## config.mk

```make
export PLATFORM = asap7
export DESIGN_NAME = rot_seq_ctrl
export DESIGN_NICKNAME = d
export VERILOG_FILES = /design/src/rtl/rot_seq_pkg.sv /design/src/rtl/rr_arb2.sv /design/src/rtl/rot_seq_ctrl.sv
export SDC_FILE = /design/constraint.sdc
export NUM_CORES = 1
export LEC_CHECK = 0
export ABC_AREA = 1
export ABC_CLOCK_PERIOD_IN_PS = 510
export BUFFER_PORTS_ARGS = -buffer_cell BUFx2_ASAP7_75t_R
export CORE_MARGIN = 1
export CORE_UTILIZATION = 50
export CORNER = WC
export DETAILED_ROUTE_END_ITERATION = 7
export PLACE_DENSITY = 0.82
export SYNTH_ARGS = -nofsm -noshare
export SYNTH_HDL_FRONTEND = slang
export SYNTH_SLANG_ARGS = --single-unit
```

## constraint.sdc

```tcl
# times in ps, capacitances in fF
create_clock -name clk -period 510 [get_ports clk]
set_input_delay 51 -clock clk [delete_from_list [all_inputs] [get_ports clk]]
set_output_delay 51 -clock clk [all_outputs]
set_load 5 [all_outputs]
```

## src/rtl/rot_seq_pkg.sv

```systemverilog
// Shared types for the rotate-pattern sequencer: FSM state encoding and
// requester/owner identifiers.
package rot_seq_pkg;

    typedef enum logic [1:0] {
        IDLE   = 2'd0,
        ROTATE = 2'd1,
        DONE   = 2'd2
    } state_e;

    localparam logic OWN_A = 1'b0;
    localparam logic OWN_B = 1'b1;

endpackage

```

## src/rtl/rr_arb2.sv

```systemverilog
// Two-input round-robin arbiter: a lone requester always wins, and on
// contention the requester that was not granted last wins.
module rr_arb2
    import rot_seq_pkg::*;
(
    input  logic req_a,
    input  logic req_b,
    input  logic last_grant,
    output logic valid,
    output logic winner
);

    always_comb begin
        valid  = req_a | req_b;
        winner = OWN_A;
        if (req_a && req_b) begin
            winner = (last_grant == OWN_A) ? OWN_B : OWN_A;
        end else if (req_b) begin
            winner = OWN_B;
        end
    end

endmodule

```

## src/rtl/rot_seq_ctrl.sv

```systemverilog
// Two-requester load/rotate sequencer: grants a requester, loads its pattern,
// rotates it toward the MSB a requested number of steps at a divided rate.
module rot_seq_ctrl
    import rot_seq_pkg::*;
#(
    parameter int WIDTH = 4,
    parameter int CNT_W = 4,
    parameter int DIV_W = 8
) (
    input  logic             clk,
    input  logic             rst,
    input  logic             req_a,
    input  logic [WIDTH-1:0] data_a,
    input  logic [CNT_W-1:0] steps_a,
    input  logic             req_b,
    input  logic [WIDTH-1:0] data_b,
    input  logic [CNT_W-1:0] steps_b,
    input  logic [DIV_W-1:0] div,
    input  logic             abort,
    output logic             gnt_a,
    output logic             gnt_b,
    output logic [WIDTH-1:0] pattern,
    output logic             owner,
    output logic             busy,
    output logic             done
);

    state_e             state_q;
    logic [WIDTH-1:0]   pattern_q;
    logic [CNT_W-1:0]   remaining_q;
    logic [DIV_W-1:0]   tick_q;
    logic [DIV_W-1:0]   div_q;
    logic               owner_q;
    logic               last_grant_q;
    logic               gnt_a_q;
    logic               gnt_b_q;
    logic               done_q;
    logic               busy_q;

    logic               arb_valid;
    logic               arb_winner;
    logic [WIDTH-1:0]   win_data;
    logic [CNT_W-1:0]   win_steps;
    logic [WIDTH-1:0]   pattern_rot;

    rr_arb2 u_arb (
        .req_a      (req_a),
        .req_b      (req_b),
        .last_grant (last_grant_q),
        .valid      (arb_valid),
        .winner     (arb_winner)
    );

    assign win_data    = (arb_winner == OWN_B) ? data_b  : data_a;
    assign win_steps   = (arb_winner == OWN_B) ? steps_b : steps_a;
    assign pattern_rot = {pattern_q[WIDTH-2:0], pattern_q[WIDTH-1]};

    // done/busy/gnt are registered alongside the state so they change on the
    // same edge as the state they describe.
    always_ff @(posedge clk or posedge rst) begin
        if (rst) begin
            state_q      <= IDLE;
            pattern_q    <= '0;
            remaining_q  <= '0;
            tick_q       <= '0;
            div_q        <= '0;
            owner_q      <= OWN_A;
            last_grant_q <= OWN_B;
            gnt_a_q      <= 1'b0;
            gnt_b_q      <= 1'b0;
            done_q       <= 1'b0;
            busy_q       <= 1'b0;
        end else begin
            gnt_a_q <= 1'b0;
            gnt_b_q <= 1'b0;
            done_q  <= 1'b0;
            case (state_q)
                IDLE: begin
                    if (arb_valid) begin
                        pattern_q    <= win_data;
                        remaining_q  <= win_steps;
                        tick_q       <= div;
                        div_q        <= div;
                        owner_q      <= arb_winner;
                        last_grant_q <= arb_winner;
                        gnt_a_q      <= (arb_winner == OWN_A);
                        gnt_b_q      <= (arb_winner == OWN_B);
                        busy_q       <= 1'b1;
                        if (win_steps != '0) begin
                            state_q <= ROTATE;
                        end else begin
                            state_q <= DONE;
                            done_q  <= 1'b1;
                        end
                    end
                end
                ROTATE: begin
                    // Abort takes priority over a rotation due on the same edge.
                    if (abort) begin
                        state_q <= DONE;
                        done_q  <= 1'b1;
                    end else if (tick_q != '0) begin
                        tick_q <= tick_q - DIV_W'(1);
                    end else begin
                        pattern_q   <= pattern_rot;
                        remaining_q <= remaining_q - CNT_W'(1);
                        tick_q      <= div_q;
                        if (remaining_q == CNT_W'(1)) begin
                            state_q <= DONE;
                            done_q  <= 1'b1;
                        end
                    end
                end
                DONE: begin
                    state_q <= IDLE;
                    busy_q  <= 1'b0;
                end
                default: begin
                    state_q <= IDLE;
                    busy_q  <= 1'b0;
                end
            endcase
        end
    end

    assign gnt_a   = gnt_a_q;
    assign gnt_b   = gnt_b_q;
    assign pattern = pattern_q;
    assign owner   = owner_q;
    assign busy    = busy_q;
    assign done    = done_q;

endmodule

```

## asap7_excerpts/config.mk

```make
# From asap7/config.mk (excerpt)
# The design's config.mk overrides what is set with ?=.
export DONT_USE_CELLS          = *x1p*_ASAP7* *xp*_ASAP7*
export DONT_USE_CELLS          += SDF* ICG*
export MIN_ROUTING_LAYER       ?= M2
export MIN_CLK_ROUTING_LAYER   ?= M4
export MAX_ROUTING_LAYER       ?= M7
```

## asap7_excerpts/tech.lef

```lef
# From asap7/lef/asap7_tech_1x_201209.lef (excerpt)
LAYER M1
  TYPE ROUTING ;
  DIRECTION VERTICAL ;
  PITCH 0.036 ;
  WIDTH 0.018 ;
END M1
LAYER M2
  TYPE ROUTING ;
  DIRECTION HORIZONTAL ;
  WIDTH 0.018 ;
  PITCH 0.045 0.036 ;
END M2
LAYER M3
  TYPE ROUTING ;
  DIRECTION VERTICAL ;
  PITCH 0.036 ;
  WIDTH 0.018 ;
END M3
LAYER M4
  TYPE ROUTING ;
  DIRECTION HORIZONTAL ;
  PITCH 0.048 ;
  WIDTH 0.024 ;
END M4
LAYER M5
  TYPE ROUTING ;
  DIRECTION VERTICAL ;
  PITCH 0.048 ;
  WIDTH 0.024 ;
END M5
LAYER M6
  TYPE ROUTING ;
  DIRECTION HORIZONTAL ;
  PITCH 0.064 ;
  WIDTH 0.032 ;
END M6
LAYER M7
  TYPE ROUTING ;
  DIRECTION VERTICAL ;
  PITCH 0.064 ;
  WIDTH 0.032 ;
  TYPE ROUTING ;
  DIRECTION VERTICAL ;
END M7
# From asap7/lef/asap7sc7p5t_28_R_1x_220121a.lef (excerpt)
SITE asap7sc7p5t
  CLASS CORE ;
  SIZE 0.054 BY 0.270 ;
END asap7sc7p5t
```

## asap7_excerpts/setRC.tcl

```tcl
# From asap7/setRC.tcl (excerpt)
# Resistance in kohm and capacitance in fF, per um of wire. Final timing uses extracted values instead.
set_layer_rc -layer M2 -resistance 4.62311E-02 -capacitance 1.84542E-01
set_layer_rc -layer M3 -resistance 3.63251E-02 -capacitance 1.53955E-01
set_layer_rc -layer M4 -resistance 2.03083E-02 -capacitance 1.89434E-01
set_layer_rc -layer M5 -resistance 1.93005E-02 -capacitance 1.71593E-01
set_layer_rc -layer M6 -resistance 1.18619E-02 -capacitance 1.76146E-01
set_layer_rc -layer M7 -resistance 1.25311E-02 -capacitance 1.47030E-01
set_wire_rc -signal -resistance 3.23151E-02 -capacitance 1.73323E-01
set_wire_rc -clock -resistance 5.13971E-02 -capacitance 1.44549E-01
```

## asap7_excerpts/cells.lib

```liberty
/* Parts of the Liberty data used for synthesis and timing (excerpt, values as in the source).
   Cells: for some kinds of gate, the type with the most instances after synthesis of the first run.
   Some cells of the worst setup path after layout of the first run are included. Delay tables are
   given for some arcs of that path, cut to the rows and columns near its slews and loads. Of an
   arc's conditions, only those that set its delay on the path are kept. Further tables are
   examples, with their first few index points only. All files have the units and conditions of the
   first. Everything else is left out. */
/* asap7/lib/NLDM/asap7sc7p5t_AO_RVT_SS_nldm_211120.lib.gz */
library (asap7sc7p5t_AO_RVT_SS_nldm_211120) {
  delay_model : table_lookup;
  capacitive_load_unit (1,ff);
  leakage_power_unit : "1pW";
  time_unit : "1ps";
  voltage_unit : "1V";
  nom_temperature : 100;
  nom_voltage : 0.63;
  operating_conditions (PVT_0P63V_100C) {
    process : 1;
    temperature : 100;
    voltage : 0.63;
  }
  lu_table_template (delay_template_7x7_x1) {
    variable_1 : input_net_transition;
    variable_2 : total_output_net_capacitance;
  }
  cell (AO21x1_ASAP7_75t_R) {
    area : 0.08748;
    leakage_power () {
      value : 1595.57;
    }
    pin (Y) {
      direction : output;
      function : "(A1 * A2) + (B)";
    }
    pin (A1) {
      direction : input;
      capacitance : 0.514506;
    }
    pin (A2) {
      direction : input;
      capacitance : 0.528252;
    }
    pin (B) {
      direction : input;
      capacitance : 0.529141;
    }
  }
  cell (AO21x2_ASAP7_75t_R) {
    area : 0.10206;
    pin (Y) {
      direction : output;
      function : "(A1 * A2) + (B)";
      timing () {
        related_pin : "B";
        timing_sense : positive_unate;
        timing_type : combinational;
        when : "(!A1 * A2)";
        cell_rise (delay_template_7x7_x1) {
          index_1 ("40, 80, 160");
          index_2 ("11.52, 23.04, 46.08");
          values ( \
            "67.7856, 104.816, 178.659", \
            "77.4608, 114.496, 188.282", \
            "90.956, 128.126, 201.948" \
          );
        }
      }
    }
    pin (A1) {
      direction : input;
      capacitance : 0.514953;
    }
    pin (A2) {
      direction : input;
      capacitance : 0.529686;
    }
    pin (B) {
      direction : input;
      capacitance : 0.530288;
    }
  }
}
/* asap7/lib/NLDM/asap7sc7p5t_INVBUF_RVT_SS_nldm_220122.lib.gz */
library (asap7sc7p5t_INVBUF_RVT_SS_nldm_211120) {
  lu_table_template (delay_template_7x7_x1) {
    variable_1 : input_net_transition;
    variable_2 : total_output_net_capacitance;
  }
  cell (BUFx3_ASAP7_75t_R) {
    area : 0.08748;
    pin (Y) {
      direction : output;
      function : "A";
      timing () {
        related_pin : "A";
        timing_sense : positive_unate;
        timing_type : combinational;
        cell_rise (delay_template_7x7_x1) {
          index_1 ("40, 80");
          index_2 ("11.52, 23.04");
          values ( \
            "56.9299, 81.7746", \
            "67.0602, 91.8163" \
          );
        }
      }
    }
    pin (A) {
      direction : input;
      capacitance : 0.587707;
    }
  }
  cell (INVx1_ASAP7_75t_R) {
    area : 0.04374;
    leakage_power () {
      value : 707.158;
    }
    pin (Y) {
      direction : output;
      function : "!A";
    }
    pin (A) {
      direction : input;
      capacitance : 0.578766;
    }
  }
}
/* asap7/lib/NLDM/asap7sc7p5t_OA_RVT_SS_nldm_211120.lib.gz */
library (asap7sc7p5t_OA_RVT_SS_nldm_211120) {
  lu_table_template (delay_template_7x7_x1) {
    variable_1 : input_net_transition;
    variable_2 : total_output_net_capacitance;
  }
  cell (OAI21x1_ASAP7_75t_R) {
    area : 0.11664;
    pin (Y) {
      direction : output;
      function : "(!A1 * !A2) + (!B)";
      timing () {
        related_pin : "B";
        timing_sense : negative_unate;
        timing_type : combinational;
        when : "(!A1 * A2)";
        cell_rise (delay_template_7x7_x1) {
          index_1 ("20, 40, 80, 160");
          index_2 ("0.72, 1.44");
          values ( \
            "13.127, 16.0985", \
            "17.3281, 21.4782", \
            "22.5273, 28.4069", \
            "29.4795, 37.3772" \
          );
        }
      }
    }
    pin (A1) {
      direction : input;
      capacitance : 1.02824;
    }
    pin (A2) {
      direction : input;
      capacitance : 0.874367;
    }
    pin (B) {
      direction : input;
      capacitance : 1.16756;
    }
  }
}
/* asap7/lib/NLDM/asap7sc7p5t_SEQ_RVT_SS_nldm_220123.lib */
library (asap7sc7p5t_SEQ_RVT_SS_nldm_220123) {
  lu_table_template (delay_template_7x7) {
    variable_1 : input_net_transition;
    variable_2 : total_output_net_capacitance;
  }
  power_lut_template (passive_power_template_7x1) {
    variable_1 : input_transition_time;
  }
  cell (DFFASRHQNx1_ASAP7_75t_R) {
    area : 0.37908;
    leakage_power () {
      value : 4004.39;
    }
    pin (QN) {
      direction : output;
      function : "IQN";
      timing () {
        related_pin : "CLK";
        timing_sense : non_unate;
        timing_type : rising_edge;
        cell_fall (delay_template_7x7) {
          index_1 ("40, 80, 160");
          index_2 ("2.88, 5.76");
          values ( \
            "116.347, 136.878", \
            "127.4, 147.952", \
            "143.06, 163.615" \
          );
        }
      }
    }
    pin (CLK) {
      direction : input;
      capacitance : 0.433982;
      internal_power () {
        when : "(!D * !RESETN * !SETN * !QN)";
        rise_power (passive_power_template_7x1) {
          index_1 ("5, 10, 20");
          values ( \
            "0.212268, 0.210696, 0.208206" \
          );
        }
      }
    }
    pin (D) {
      direction : input;
      capacitance : 0.527811;
    }
    pin (RESETN) {
      direction : input;
      capacitance : 0.704025;
    }
    pin (SETN) {
      direction : input;
      capacitance : 1.02641;
    }
    ff (IQN,IQNN) {
      clear : "!SETN";
      clocked_on : "CLK";
      next_state : "!D";
      preset : "!RESETN";
    }
  }
}
/* asap7/lib/NLDM/asap7sc7p5t_SIMPLE_RVT_SS_nldm_211120.lib.gz */
library (asap7sc7p5t_SIMPLE_RVT_SS_nldm_211120) {
  lu_table_template (delay_template_7x7_x1) {
    variable_1 : input_net_transition;
    variable_2 : total_output_net_capacitance;
  }
  cell (NAND2x1_ASAP7_75t_R) {
    area : 0.08748;
    pin (Y) {
      direction : output;
      function : "(!A) + (!B)";
      timing () {
        related_pin : "A";
        timing_sense : negative_unate;
        timing_type : combinational;
        cell_rise (delay_template_7x7_x1) {
          index_1 ("40, 80");
          index_2 ("0.72, 1.44, 2.88, 5.76");
          values ( \
            "27.0473, 32.5429, 42.1174, 60.3528", \
            "36.5192, 44.0199, 56.3233, 75.6876" \
          );
        }
      }
      timing () {
        related_pin : "B";
        timing_sense : negative_unate;
        timing_type : combinational;
        cell_fall (delay_template_7x7_x1) {
          index_1 ("80, 160, 320");
          index_2 ("0.72, 1.44");
          values ( \
            "22.5577, 29.4689", \
            "28.3729, 38.0318", \
            "34.65, 47.8183" \
          );
        }
      }
    }
    pin (A) {
      direction : input;
      capacitance : 0.924899;
    }
    pin (B) {
      direction : input;
      capacitance : 0.924444;
    }
  }
  cell (NAND2x2_ASAP7_75t_R) {
    area : 0.1458;
    pin (Y) {
      direction : output;
      function : "(!A) + (!B)";
      timing () {
        related_pin : "B";
        timing_sense : negative_unate;
        timing_type : combinational;
        cell_fall (delay_template_7x7_x1) {
          index_1 ("80, 160");
          index_2 ("2.88, 5.76, 11.52");
          values ( \
            "29.7979, 40.5806, 56.8389", \
            "38.2814, 53.3869, 76.0284" \
          );
        }
      }
    }
    pin (A) {
      direction : input;
      capacitance : 1.79122;
    }
    pin (B) {
      direction : input;
      capacitance : 1.91095;
    }
  }
  cell (NOR2x1_ASAP7_75t_R) {
    area : 0.08748;
    leakage_power () {
      value : 1352.53;
    }
    pin (Y) {
      direction : output;
      function : "(!A * !B)";
    }
    pin (A) {
      direction : input;
      capacitance : 0.940205;
    }
    pin (B) {
      direction : input;
      capacitance : 0.955654;
    }
  }
}
```

* The excerpt's cells in the synthesized netlist of the first run *
cells by type
  cell                           count  total area (sq um)
  INVx1                          43     1.881
  DFFASRHQNx1                    32     12.131
  NOR2x1                         30     2.624
  AO21x1                         25     2.187
  NAND2x1                        25     2.187
  OAI21x1                        17     1.983
  NAND2x2                        6      0.875
  AO21x2                         1      0.102
  types not in the excerpt (19)  61     6.678
  all cells                      240    30.647

* Worst setup path after layout of the first run, arc by arc *
Extracted parasitics: loads include the wires, and delays are computed at the effective capacitance, not at the whole load.

launch
  path type = register -> register
  clock arrival at the launching flip-flop = 75.4 ps

arc by arc
  cell         pins       edge in and out  wire delay to the input (ps)  input transition (ps)  fanout  output load (fF)  arc delay (ps)
  DFFASRHQNx1  CLK to QN  rise to fall     0.0                           46.6                   3       3.48              122.4
  NAND2x1      A to Y     fall to rise     0.1                           66.9                   3       2.26              46.7
  AO21x2       B to Y     rise to rise     0.1                           53.6                   14      12.90             74.2
  NAND2x2      B to Y     rise to fall     3.0                           103.6                  9       7.43              49.4
  OAI21x1      B to Y     fall to rise     0.3                           61.1                   1       0.66              19.6
  BUFx3        A to Y     rise to rise     0.1                           42.7                   17      19.94             72.7
  NAND2x1      B to Y     rise to fall     6.0                           108.9                  1       1.32              31.2
  OAI21x1      B to Y     fall to rise     0.1                           37.2                   1       0.63              16.2

end of the path
  arrival = 517.6 ps
  data required time = 552.7 ps
  slack = 35.1 ps

==> results of run 1 <==
cell usage after synthesis, drive strengths merged:
cell	count	area, um^2
AND4	1	0.102
AND3	6	0.525
NOR2	31	2.77
OA21	9	0.919
DFFASRHQN	32	12.1
TIEHI	1	0.0437
NAND2	31	3.06
OAI22	1	0.146
INV	47	2.16
OAI21	17	1.98
NAND3	1	0.160
XOR2	2	0.321
AO21	26	2.29
AND2	2	0.175
AOI21	18	2.10
XNOR2	1	0.160
BUF	9	0.991
AOI22	3	0.437
OR2	2	0.175
path summary, 6_finish.rpt:
| check | slack (ps) | from | endpoint |
|---|---|---|---|
| max | 35 | state_q[1] | pattern[2] |
| min reg2reg | 91 | tick_q[6] | tick_q[6] |
| max reg2reg | 35 | state_q[1] | pattern[2] |
| min in group clk | 25 | div[1] | div_q[1] |
| min | 16 | rst | remaining_q[0] |
| max in group asynchronous | 381 | rst | last_grant_q |
timing repair:
action / CTS / global route
resized for setup: 0 / 0
hold buffers: 4 / 2
hold endpoints to repair: 4 / 3
metal layers:
| layer | global-route usage [%] | vias up | wire length, um |
|---|---|---|---|
| M2 | 14.8 | 1164 | 182 |
| M3 | 13.4 | 115 | 251 |
| M4 | 2.37 | 27 | 41 |
| M6 | 0 | 0 | 0 |
| M7 | 0 | - | 0 |
| M5 | 2.78 | 0 | 26 |
| M1 | - | 867 | - |
worst max-delay path, delay by kind of cell (launching register included):
family	cells	cell delay [ps]
buffers and inverters	1	73
AO/OA/AOI/OAI	3	110
flip-flops	1	122
AND/OR/NAND/NOR	3	127
kinds of logic after synthesis:
kind of cell / count (synthesis) / synth area share (%)
simple gates: 74 / 22.7
buf+inv: 56 / 10.3
flops: 32 / 39.6
xor+xnor: 3 / 1.57
compound gates: 74 / 25.7
other cells: 1 / 0.143
sequential cells by signal (all words and copies together) (netlist names), 2 cells and up:
| register | cells |
|---|---|
| div_q | 8 |
| remaining_q | 4 |
| state_q | 2 |
| pattern | 4 |
| tick_q | 8 |
power groups by stage:
stage	clock network, uW	logic (uW)	registers [uW]
2_1_floorplan	0	202	119
3_3_place_gp	0	213	124
3_5_place_dp	0	216	124
4_1_cts	45.6	217	123
5_1_grt	47.4	228	125
6_report	45.1	216	123
area by class of cell:
| type | count | area (um^2) | area share [%] |
|---|---|---|---|
| Clock buffer | 8 | 0.948 | 2.56 |
| Tap cell | 56 | 1.63 | 4.42 |
| Sequential cell | 32 | 12.1 | 32.8 |
| Timing Repair Buffer | 46 | 3.37 | 9.11 |
| Multi-Input combinational cell | 151 | 15.3 | 41.4 |
| Tie cell | 32 | 1.40 | 3.79 |
| Inverter | 47 | 2.17 | 5.88 |
through the flow:
step,utilization [%],hold WS (ps),area (um^2)
floorplan,-,61.6,32.0
global placement,60.5,90.2,35.6
detailed placement,60.5,91.4,35.6
CTS,62.6,0.0158,36.8
global route,62.9,18.1,37.0
finish,62.9,15.8,37.0
==> results_dict.tcl, run 1 <==
set metrics [dict create \
    cts_setup_buffers 0 \
    cts_tree "done" \
    cts.sinks 32 \
    finalCriticalPeriod_ps 475 \
    dp_slack_ps 49.1 \
    fillers 347 \
    path_cells "NAND2x1, AO21x2, NAND2x2, OAI21x1, BUFx3, NAND2x1, OAI21x1" \
    ys_seq_elements 32 \
    die_y_um 9.83 \
    area_delta_synth_final_pct 20.6 \
    power_density_mw_per_mm2 10400 \
    hold_viol 0 \
    initial_utilization_pct 52.1 \
    outcome "finished clean" \
    skew_ps 9.28 \
    numCtsBuffers 5 \
    gp_congestion 0.530 \
    rsz0062_at_grt "false" \
    required_ps 553 \
    post_drt_wl_per_cell_um 1.35 \
    r2r_cells 7 \
    fin_crit_sh_pct 93.1 \
    cts.reportedPaths.clkPinSlew_ps 47 \
    htreeDepth 2 \
    fin_tns_setup_ps 0 \
    first_global_vias 2093 \
    clock_latency_ps 77 \
    fp.dieArea_um2 96.6 \
    p_sw_uw 172 \
    drt_wl_total_um 502 \
    final_cell_mix "50 x BUFx2, 42 x INVx1, 32 x DFFASRHQNx1, 32 x TIEHIx1, 30 x NOR2x1" \
    die_w_um 9.83 \
    hp-class "in -> async" \
    start_kind "flop" \
    cts-root-buf "BUFx2" \
    critPathCaptureType "flop" \
    ys_types 27 \
    cp_slowest_cell "DFFASRHQNx1" \
    portBuffers 37 \
    fin_ws_ps 35.1 \
    ys.warnings.count 1 \
    place.detailed.hpwl_um 391 \
    ios 38 \
    p_sw_share_pct 44.7 \
    grt_overflow 0 \
    track_usage_pct 6.79 \
    route.detailed.drc 0 \
    ir_worst_vdd_uv 2400 \
    rows 28 \
    p_int_uw 212 \
    comb_power_share_pct 56.3 \
    post_drt_via_cell_ratio 5.84 \
    relSlewSlack_pct 31.0 \
    clkPwrFrac_pct 11.7 \
    cap_violations 0 \
    dp.cells 358 \
    syn_avg_cell_area_um2 0.128 \
    worst_pin_slew_ps 221 \
    cp.arrival_ps 518 \
    layout.cells.non_filler 372 \
    setup_violations 0 \
    nets 344 \
    total_power_uw 384 \
    drtAntennaViolNets 0 \
    grt_max_degree 33 \
    max_freq_ghz 2.11 \
    critPathMaxFanout 17 \
    pwr-share-seq_pct 31.9 \
    criticalPathCategory "reg -> reg" \
    cts_buffer_depth 2 \
    n_antenna_cell 0 \
    fp.coreArea_um2 58.8 \
    grt_pass1_wl_um 868 \
    final_max_slew_viol_count 0 \
    layout_commonest_cell "BUFx2" \
    power_leakage_uw 0.316 \
    firstDrtPassIters 3 \
    netlist_instances 240 \
    slowest_delay_ps 122 \
    layout-drive-gt1-share_pct 26.3 \
    vias 2173 \
    ys_seq_area_share_pct 39.6 \
    drt_iter0_drc 54 \
    synth_area_um2 30.6 \
]
Note: power is estimated with default switching activity, not from simulation.
==> run 2: changes to the inputs <==
Settings changed: CELL_PAD_IN_SITES_DETAIL_PLACEMENT set to 2, CELL_PAD_IN_SITES_GLOBAL_PLACEMENT set to 2, CORE_UTILIZATION 50 to 37, PLACE_DENSITY 0.82 to 0.91.
==> run 2 against run 1 <==
Die area rose by 28%. Clock skew shrank 1.2 ps. Final area is 1.4% higher. Sequential power hardly changed. Critical endpoint is now pattern[3]. Largest cell class unchanged.
==> results_dict.tcl, run 2 (synthesis gave the netlist of run 1 again) <==
set metrics [dict create \
    outcome "finished clean" \
    power_density_mw_per_mm2 10400 \
    die_w_um 11.1 \
    layout-drive-gt1-share_pct 27.0 \
    pwr-share-seq_pct 31.5 \
    critPathMaxFanout 17 \
    grt_overflow 0 \
    r2r-start "state_q[1]" \
    rsz0062_at_grt "false" \
    p_sw_uw 176 \
    first_global_vias 2335 \
    ios 38 \
    r2r-end "pattern[3]" \
    track_usage_pct 6.55 \
    comb_power_share_pct 56.5 \
    required_ps 557 \
    postPlaceCellArea_um2 36.0 \
    top_regs "div_q: 8 flops, tick_q: 8 flops" \
    portBuffers 37 \
    cp.arrival_ps 521 \
    post_drt_via_cell_ratio 5.59 \
    relSlewSlack_pct 37.3 \
    clkPwrFrac_pct 12.0 \
    clock_latency_ps 78 \
    fin_crit_sh_pct 93.0 \
    regToRegSetupSlack_ps 36 \
    finalCriticalPeriod_ps 474 \
    ir_worst_vdd_uv 2090 \
    fin_area_um2 37.5 \
    numCtsBuffers 5 \
    drtAntennaViolNets 0 \
    cts.reportedPaths.clkPinSlew_ps 51 \
    dp.cells 369 \
    r2r_cells 7 \
    cap_violations 0 \
    cts.sinks 32 \
    cts_tree "done" \
    drt_iter0_drc 32 \
    start_kind "flop" \
    place.detailed.hpwl_um 471 \
    worst_pin_slew_ps 201 \
    drt_wl_total_um 603 \
    fillers 561 \
    fp.dieArea_um2 123 \
    route.detailed.drc 0 \
    max_freq_ghz 2.11 \
    nets 347 \
    initial_utilization_pct 37.9 \
    p_int_uw 213 \
    firstDrtPassIters 3 \
    grt_max_degree 20 \
    post_drt_wl_per_cell_um 1.57 \
    htreeDepth 2 \
    cts-root-buf "BUFx2" \
    crit_path_end "pattern[3]" \
    skew_ps 8.12 \
    setup_violations 0 \
    criticalPathCategory "reg -> reg" \
    p_sw_share_pct 45.2 \
    vias 2153 \
    grt_pass1_wl_mm 1.04 \
    die_y_um 11.1 \
    fin_tns_setup_ps 0 \
    critPathCaptureType "flop" \
    hp-class "in -> async" \
    layout.cells.non_filler 385 \
    n_antenna_cell 0 \
    gp_congestion 0.518 \
    final_cell_mix "53 x BUFx2, 42 x INVx1, 32 x DFFASRHQNx1, 32 x TIEHIx1, 30 x NOR2x1" \
    fp.coreArea_um2 80.8 \
    rows 33 \
    critical_path.startpoint "state_q[1]" \
    final_max_slew_viol_count 0 \
    area_delta_synth_final_pct 22.4 \
    hold_viol 0 \
    layout_commonest_cell "BUFx2" \
    power_leakage_uw 0.319 \
    cts_buffer_depth 2 \
]
-- run 2: cell types whose count changed in the layout (fill, tap and decap cells not counted), sizes merged --
cell  before  now
BUF       54   57
-- run 2: worst min path at each step --
stage          slack [ps]   start  cells past startpoint         end
2_1_floorplan          62  div[0]                      1    div_q[0]
3_3_place_gp           90  div[0]                      2    div_q[0]
3_5_place_dp           91  div[1]                      2    div_q[1]
4_1_cts                20     rst                      3  pattern[2]
5_1_grt                20     rst                      3  pattern[2]
6_report               21     rst                      3  pattern[2]
-- run 2: final cells by class --
| cell class | count | area [um^2] | share of cell area [%] |
|---|---|---|---|
| Tap cell | 66 | 1.92 | 5.13 |
| Sequential cell | 32 | 12.1 | 32.3 |
| Inverter | 47 | 2.17 | 5.79 |
| Multi-Input combinational cell | 151 | 15.3 | 40.9 |
| Timing Repair Buffer | 49 | 3.60 | 9.60 |
| Tie cell | 32 | 1.40 | 3.73 |
| Clock buffer | 8 | 0.948 | 2.53 |
-- run 2: critical path, cell delays in order (launching register included) --
cell and delay [ps]:
DFFASRHQNx1 124, NAND2x1 50, AO21x2 76, NAND2x2 50, OAI21x1 21, BUFx4 70, NAND2x1 28, OAI21x1 16
-- run 2: repair_timing --
action | CTS | global route
hold endpoints to repair | 24 | 0
setup buffers | 0 | 1
hold buffers | 7 | 0
resized for setup | 0 | 1
endpoints found under the setup margin | 0 | 8
-- run 2: power by group through the flow --
stage	Clock, uW	Sequential, uW	Combinational [uW]
3_5_place_dp	0	125	218
5_1_grt	48.9	125	233
3_3_place_gp	0	124	215
2_1_floorplan	0	119	202
4_1_cts	47.4	123	220
6_report	46.8	123	220
-- run 2: metal layers --
layer / routed length [um] / GRT usage (%)
M2: 226 / 13.1
M3: 324 / 14.2
M4: 34 / 2.43
M5: 18 / 1.91
M6: 0 / 0
M7: 0 / 0
-- run 2: per-stage QoR --
| stage | hold WS, ps | util [%] | power (uW) | worst slack (ps) |
|---|---|---|---|---|
| 2_1_floorplan | 61.6 | - | 321 | 91.7 |
| 3_3_place_gp | 90.2 | 44.5 | 339 | 25.7 |
| 3_5_place_dp | 90.7 | 44.5 | 343 | 13.5 |
| 4_1_cts | 19.9 | 46.3 | 390 | 6.73 |
| 5_1_grt | 19.7 | 46.4 | 407 | 16.2 |
| 6_report | 20.5 | 46.4 | 389 | 35.8 |
==> run 3: changes to the inputs <==
Settings changed: CORE_MARGIN 1 to 2, MAX_ROUTING_LAYER set to M5.
==> run 3 against run 2 <==
Clock-buffer cell count unchanged. Global-route usage shrank 0.11 points. Maximum frequency rose by 0.38%. Via count increased by 0.19%. Final cell count shrank 1.0%. Clock power fell by 25%. Power decreased by 3.1%. Die area is 39% higher. Critical endpoint is now pattern[2].
==> results_dict.tcl, run 3 (synthesis gave the netlist of run 1 again) <==
set metrics [dict create \
    outcome "finished clean" \
    slowest_delay_ps 121 \
    grt_overflow 0 \
    numCtsBuffers 5 \
    cts_buffer_depth 2 \
    fp.dieArea_um2 172 \
    fp.coreArea_um2 80.4 \
    m3_length_um 338 \
    ios 38 \
    wl_m4_um 56 \
    cp_top_family "simple AND/OR/NAND/NOR gates" \
    ir_worst_vdd_uv 1970 \
    portBuffers 37 \
    p_int_uw 202 \
    power_leakage_uw 0.308 \
    p_sw_share_pct 46.3 \
    grt_max_degree 33 \
    drt_wl_total_um 656 \
    route.detailed.drc 0 \
    hold_viol 0 \
    cp.arrival_ps 515 \
    path_cells "NAND2x1, AO21x2, NAND2x2, OAI21x1, BUFx3, NAND2x1, OAI21x1" \
    fin_crit_sh_pct 92.6 \
    drt-m2-wl_um 230 \
    post_drt_wl_per_cell_um 1.72 \
    start_kind "flop" \
    total_power_uw 377 \
    required_ps 553 \
    cts.reportedPaths.clkPinSlew_ps 45 \
    power_density_mw_per_mm2 10200 \
    final_cell_mix "51 x BUFx2, 42 x INVx1, 32 x DFFASRHQNx1, 32 x TIEHIx1, 30 x NOR2x1" \
    setup_violations 0 \
    finalCriticalPeriod_ps 472 \
    clock_latency_ps 75 \
    area_delta_synth_final_pct 20.5 \
    path_buf_inv 1 \
    critPathCaptureType "flop" \
    die_y_um 13.1 \
    track_usage_pct 6.44 \
    cap_violations 0 \
    initial_utilization_pct 38.1 \
    fillers 567 \
    skew_ps 6.68 \
    layout-drive-gt1-share_pct 26.0 \
    vias 2157 \
    cts-root-buf "BUFx2" \
    drt_iter0_drc 45 \
    rsz0062_at_grt "false" \
    cts_tree "done" \
    layout_commonest_cell "BUFx2" \
    worst_pin_slew_ps 218 \
    cp_slowest_cell "DFFASRHQNx1" \
    drtAntennaViolNets 0 \
    pwr-share-seq_pct 32.5 \
    relSlewSlack_pct 31.9 \
    use_m3_pct 10.6 \
    ctsResizeCount 0 \
    cts.sinks 32 \
    rows 33 \
    final_max_slew_viol_count 0 \
    gp_congestion 0.601 \
    n_antenna_cell 0 \
    clkPwrFrac_pct 9.3 \
    hp-class "in -> reg" \
    firstDrtPassIters 4 \
    fin_tns_setup_ps 0 \
    critPathMaxFanout 17 \
    grt_pass1_wl_mm 1.07 \
    grt_busiest_layer "M3" \
    top_regs "div_q: 8 flops, tick_q: 8 flops" \
    m4_usage_pct 2.81 \
    max_freq_ghz 2.12 \
    htreeDepth 2 \
    die_w_um 13.1 \
    post_drt_via_cell_ratio 5.66 \
    first_global_vias 2278 \
    comb_power_share_pct 58.2 \
    grtUsagem2_pct 8.85 \
    place.detailed.hpwl_um 520 \
    p_sw_uw 175 \
    criticalPathCategory "reg -> reg" \
    nets 343 \
]
[run 3: metrics by stage]
| step | std cells | hold WS [ps] | instance area [um^2] | setup WS, ps | util [%] |
|---|---|---|---|---|---|
| 4_1_cts | 378 | 0.0181 | 36.7 | 33.2 | 45.7 |
| 2_1_floorplan | 271 | 61.6 | 32.0 | 91.7 | - |
| 3_3_place_gp | 368 | 89.6 | 35.9 | 57.6 | 44.7 |
| 5_1_grt | 381 | 2.08 | 36.9 | 9.64 | 46.0 |
| 3_5_place_dp | 368 | 90.4 | 35.9 | 44.5 | 44.7 |
| 6_report | 381 | 6.61 | 36.9 | 37.6 | 46.0 |
[run 3: final timing paths]
kind | from | slack [ps] | end | cells past startpoint
max reg2reg | state_q[1] | 38 | pattern[2] | 7
min in group asynchronous | rst | 24 | div_q[7] | 2
min | div[4] | 7 | div_q[4] | 2
max | state_q[1] | 38 | pattern[2] | 7
min reg2reg | tick_q[6] | 91 | tick_q[6] | 1
max in group asynchronous | rst | 385 | last_grant_q | 2
[run 3: area by class of cell]
class	count	area (um^2)	share of cell area (%)
inverter	47	2.17	5.88
tap	66	1.92	5.21
multi-input combinational	151	15.3	41.5
clock buffer	8	0.685	1.86
tie	32	1.40	3.79
timing repair buffer	45	3.30	8.92
sequential	32	12.1	32.8
[run 3: metal layers]
layer	share of wire (%)	vias up
M1	-	865
M2	35	1200
M3	52	67
M7	0	-
M4	8.5	25
M5	4.7	0
M6	0	0
[run 3: power by group through the flow]
stage                     Sequential (uW)  Combinational, uW  Clock, uW
after floorplan                       119                202          0
after global placement                124                215          0
after detailed placement              125                220          0
after CTS                             123                222       35.8
after global routing                  125                233       37.3
final                                 123                219       34.9
[run 3: what timing repair did]
action / in CTS / in global routing
endpoints found under the hold margin: 2 / 3
setup buffers: 0 / 0
hold buffers: 2 / 3
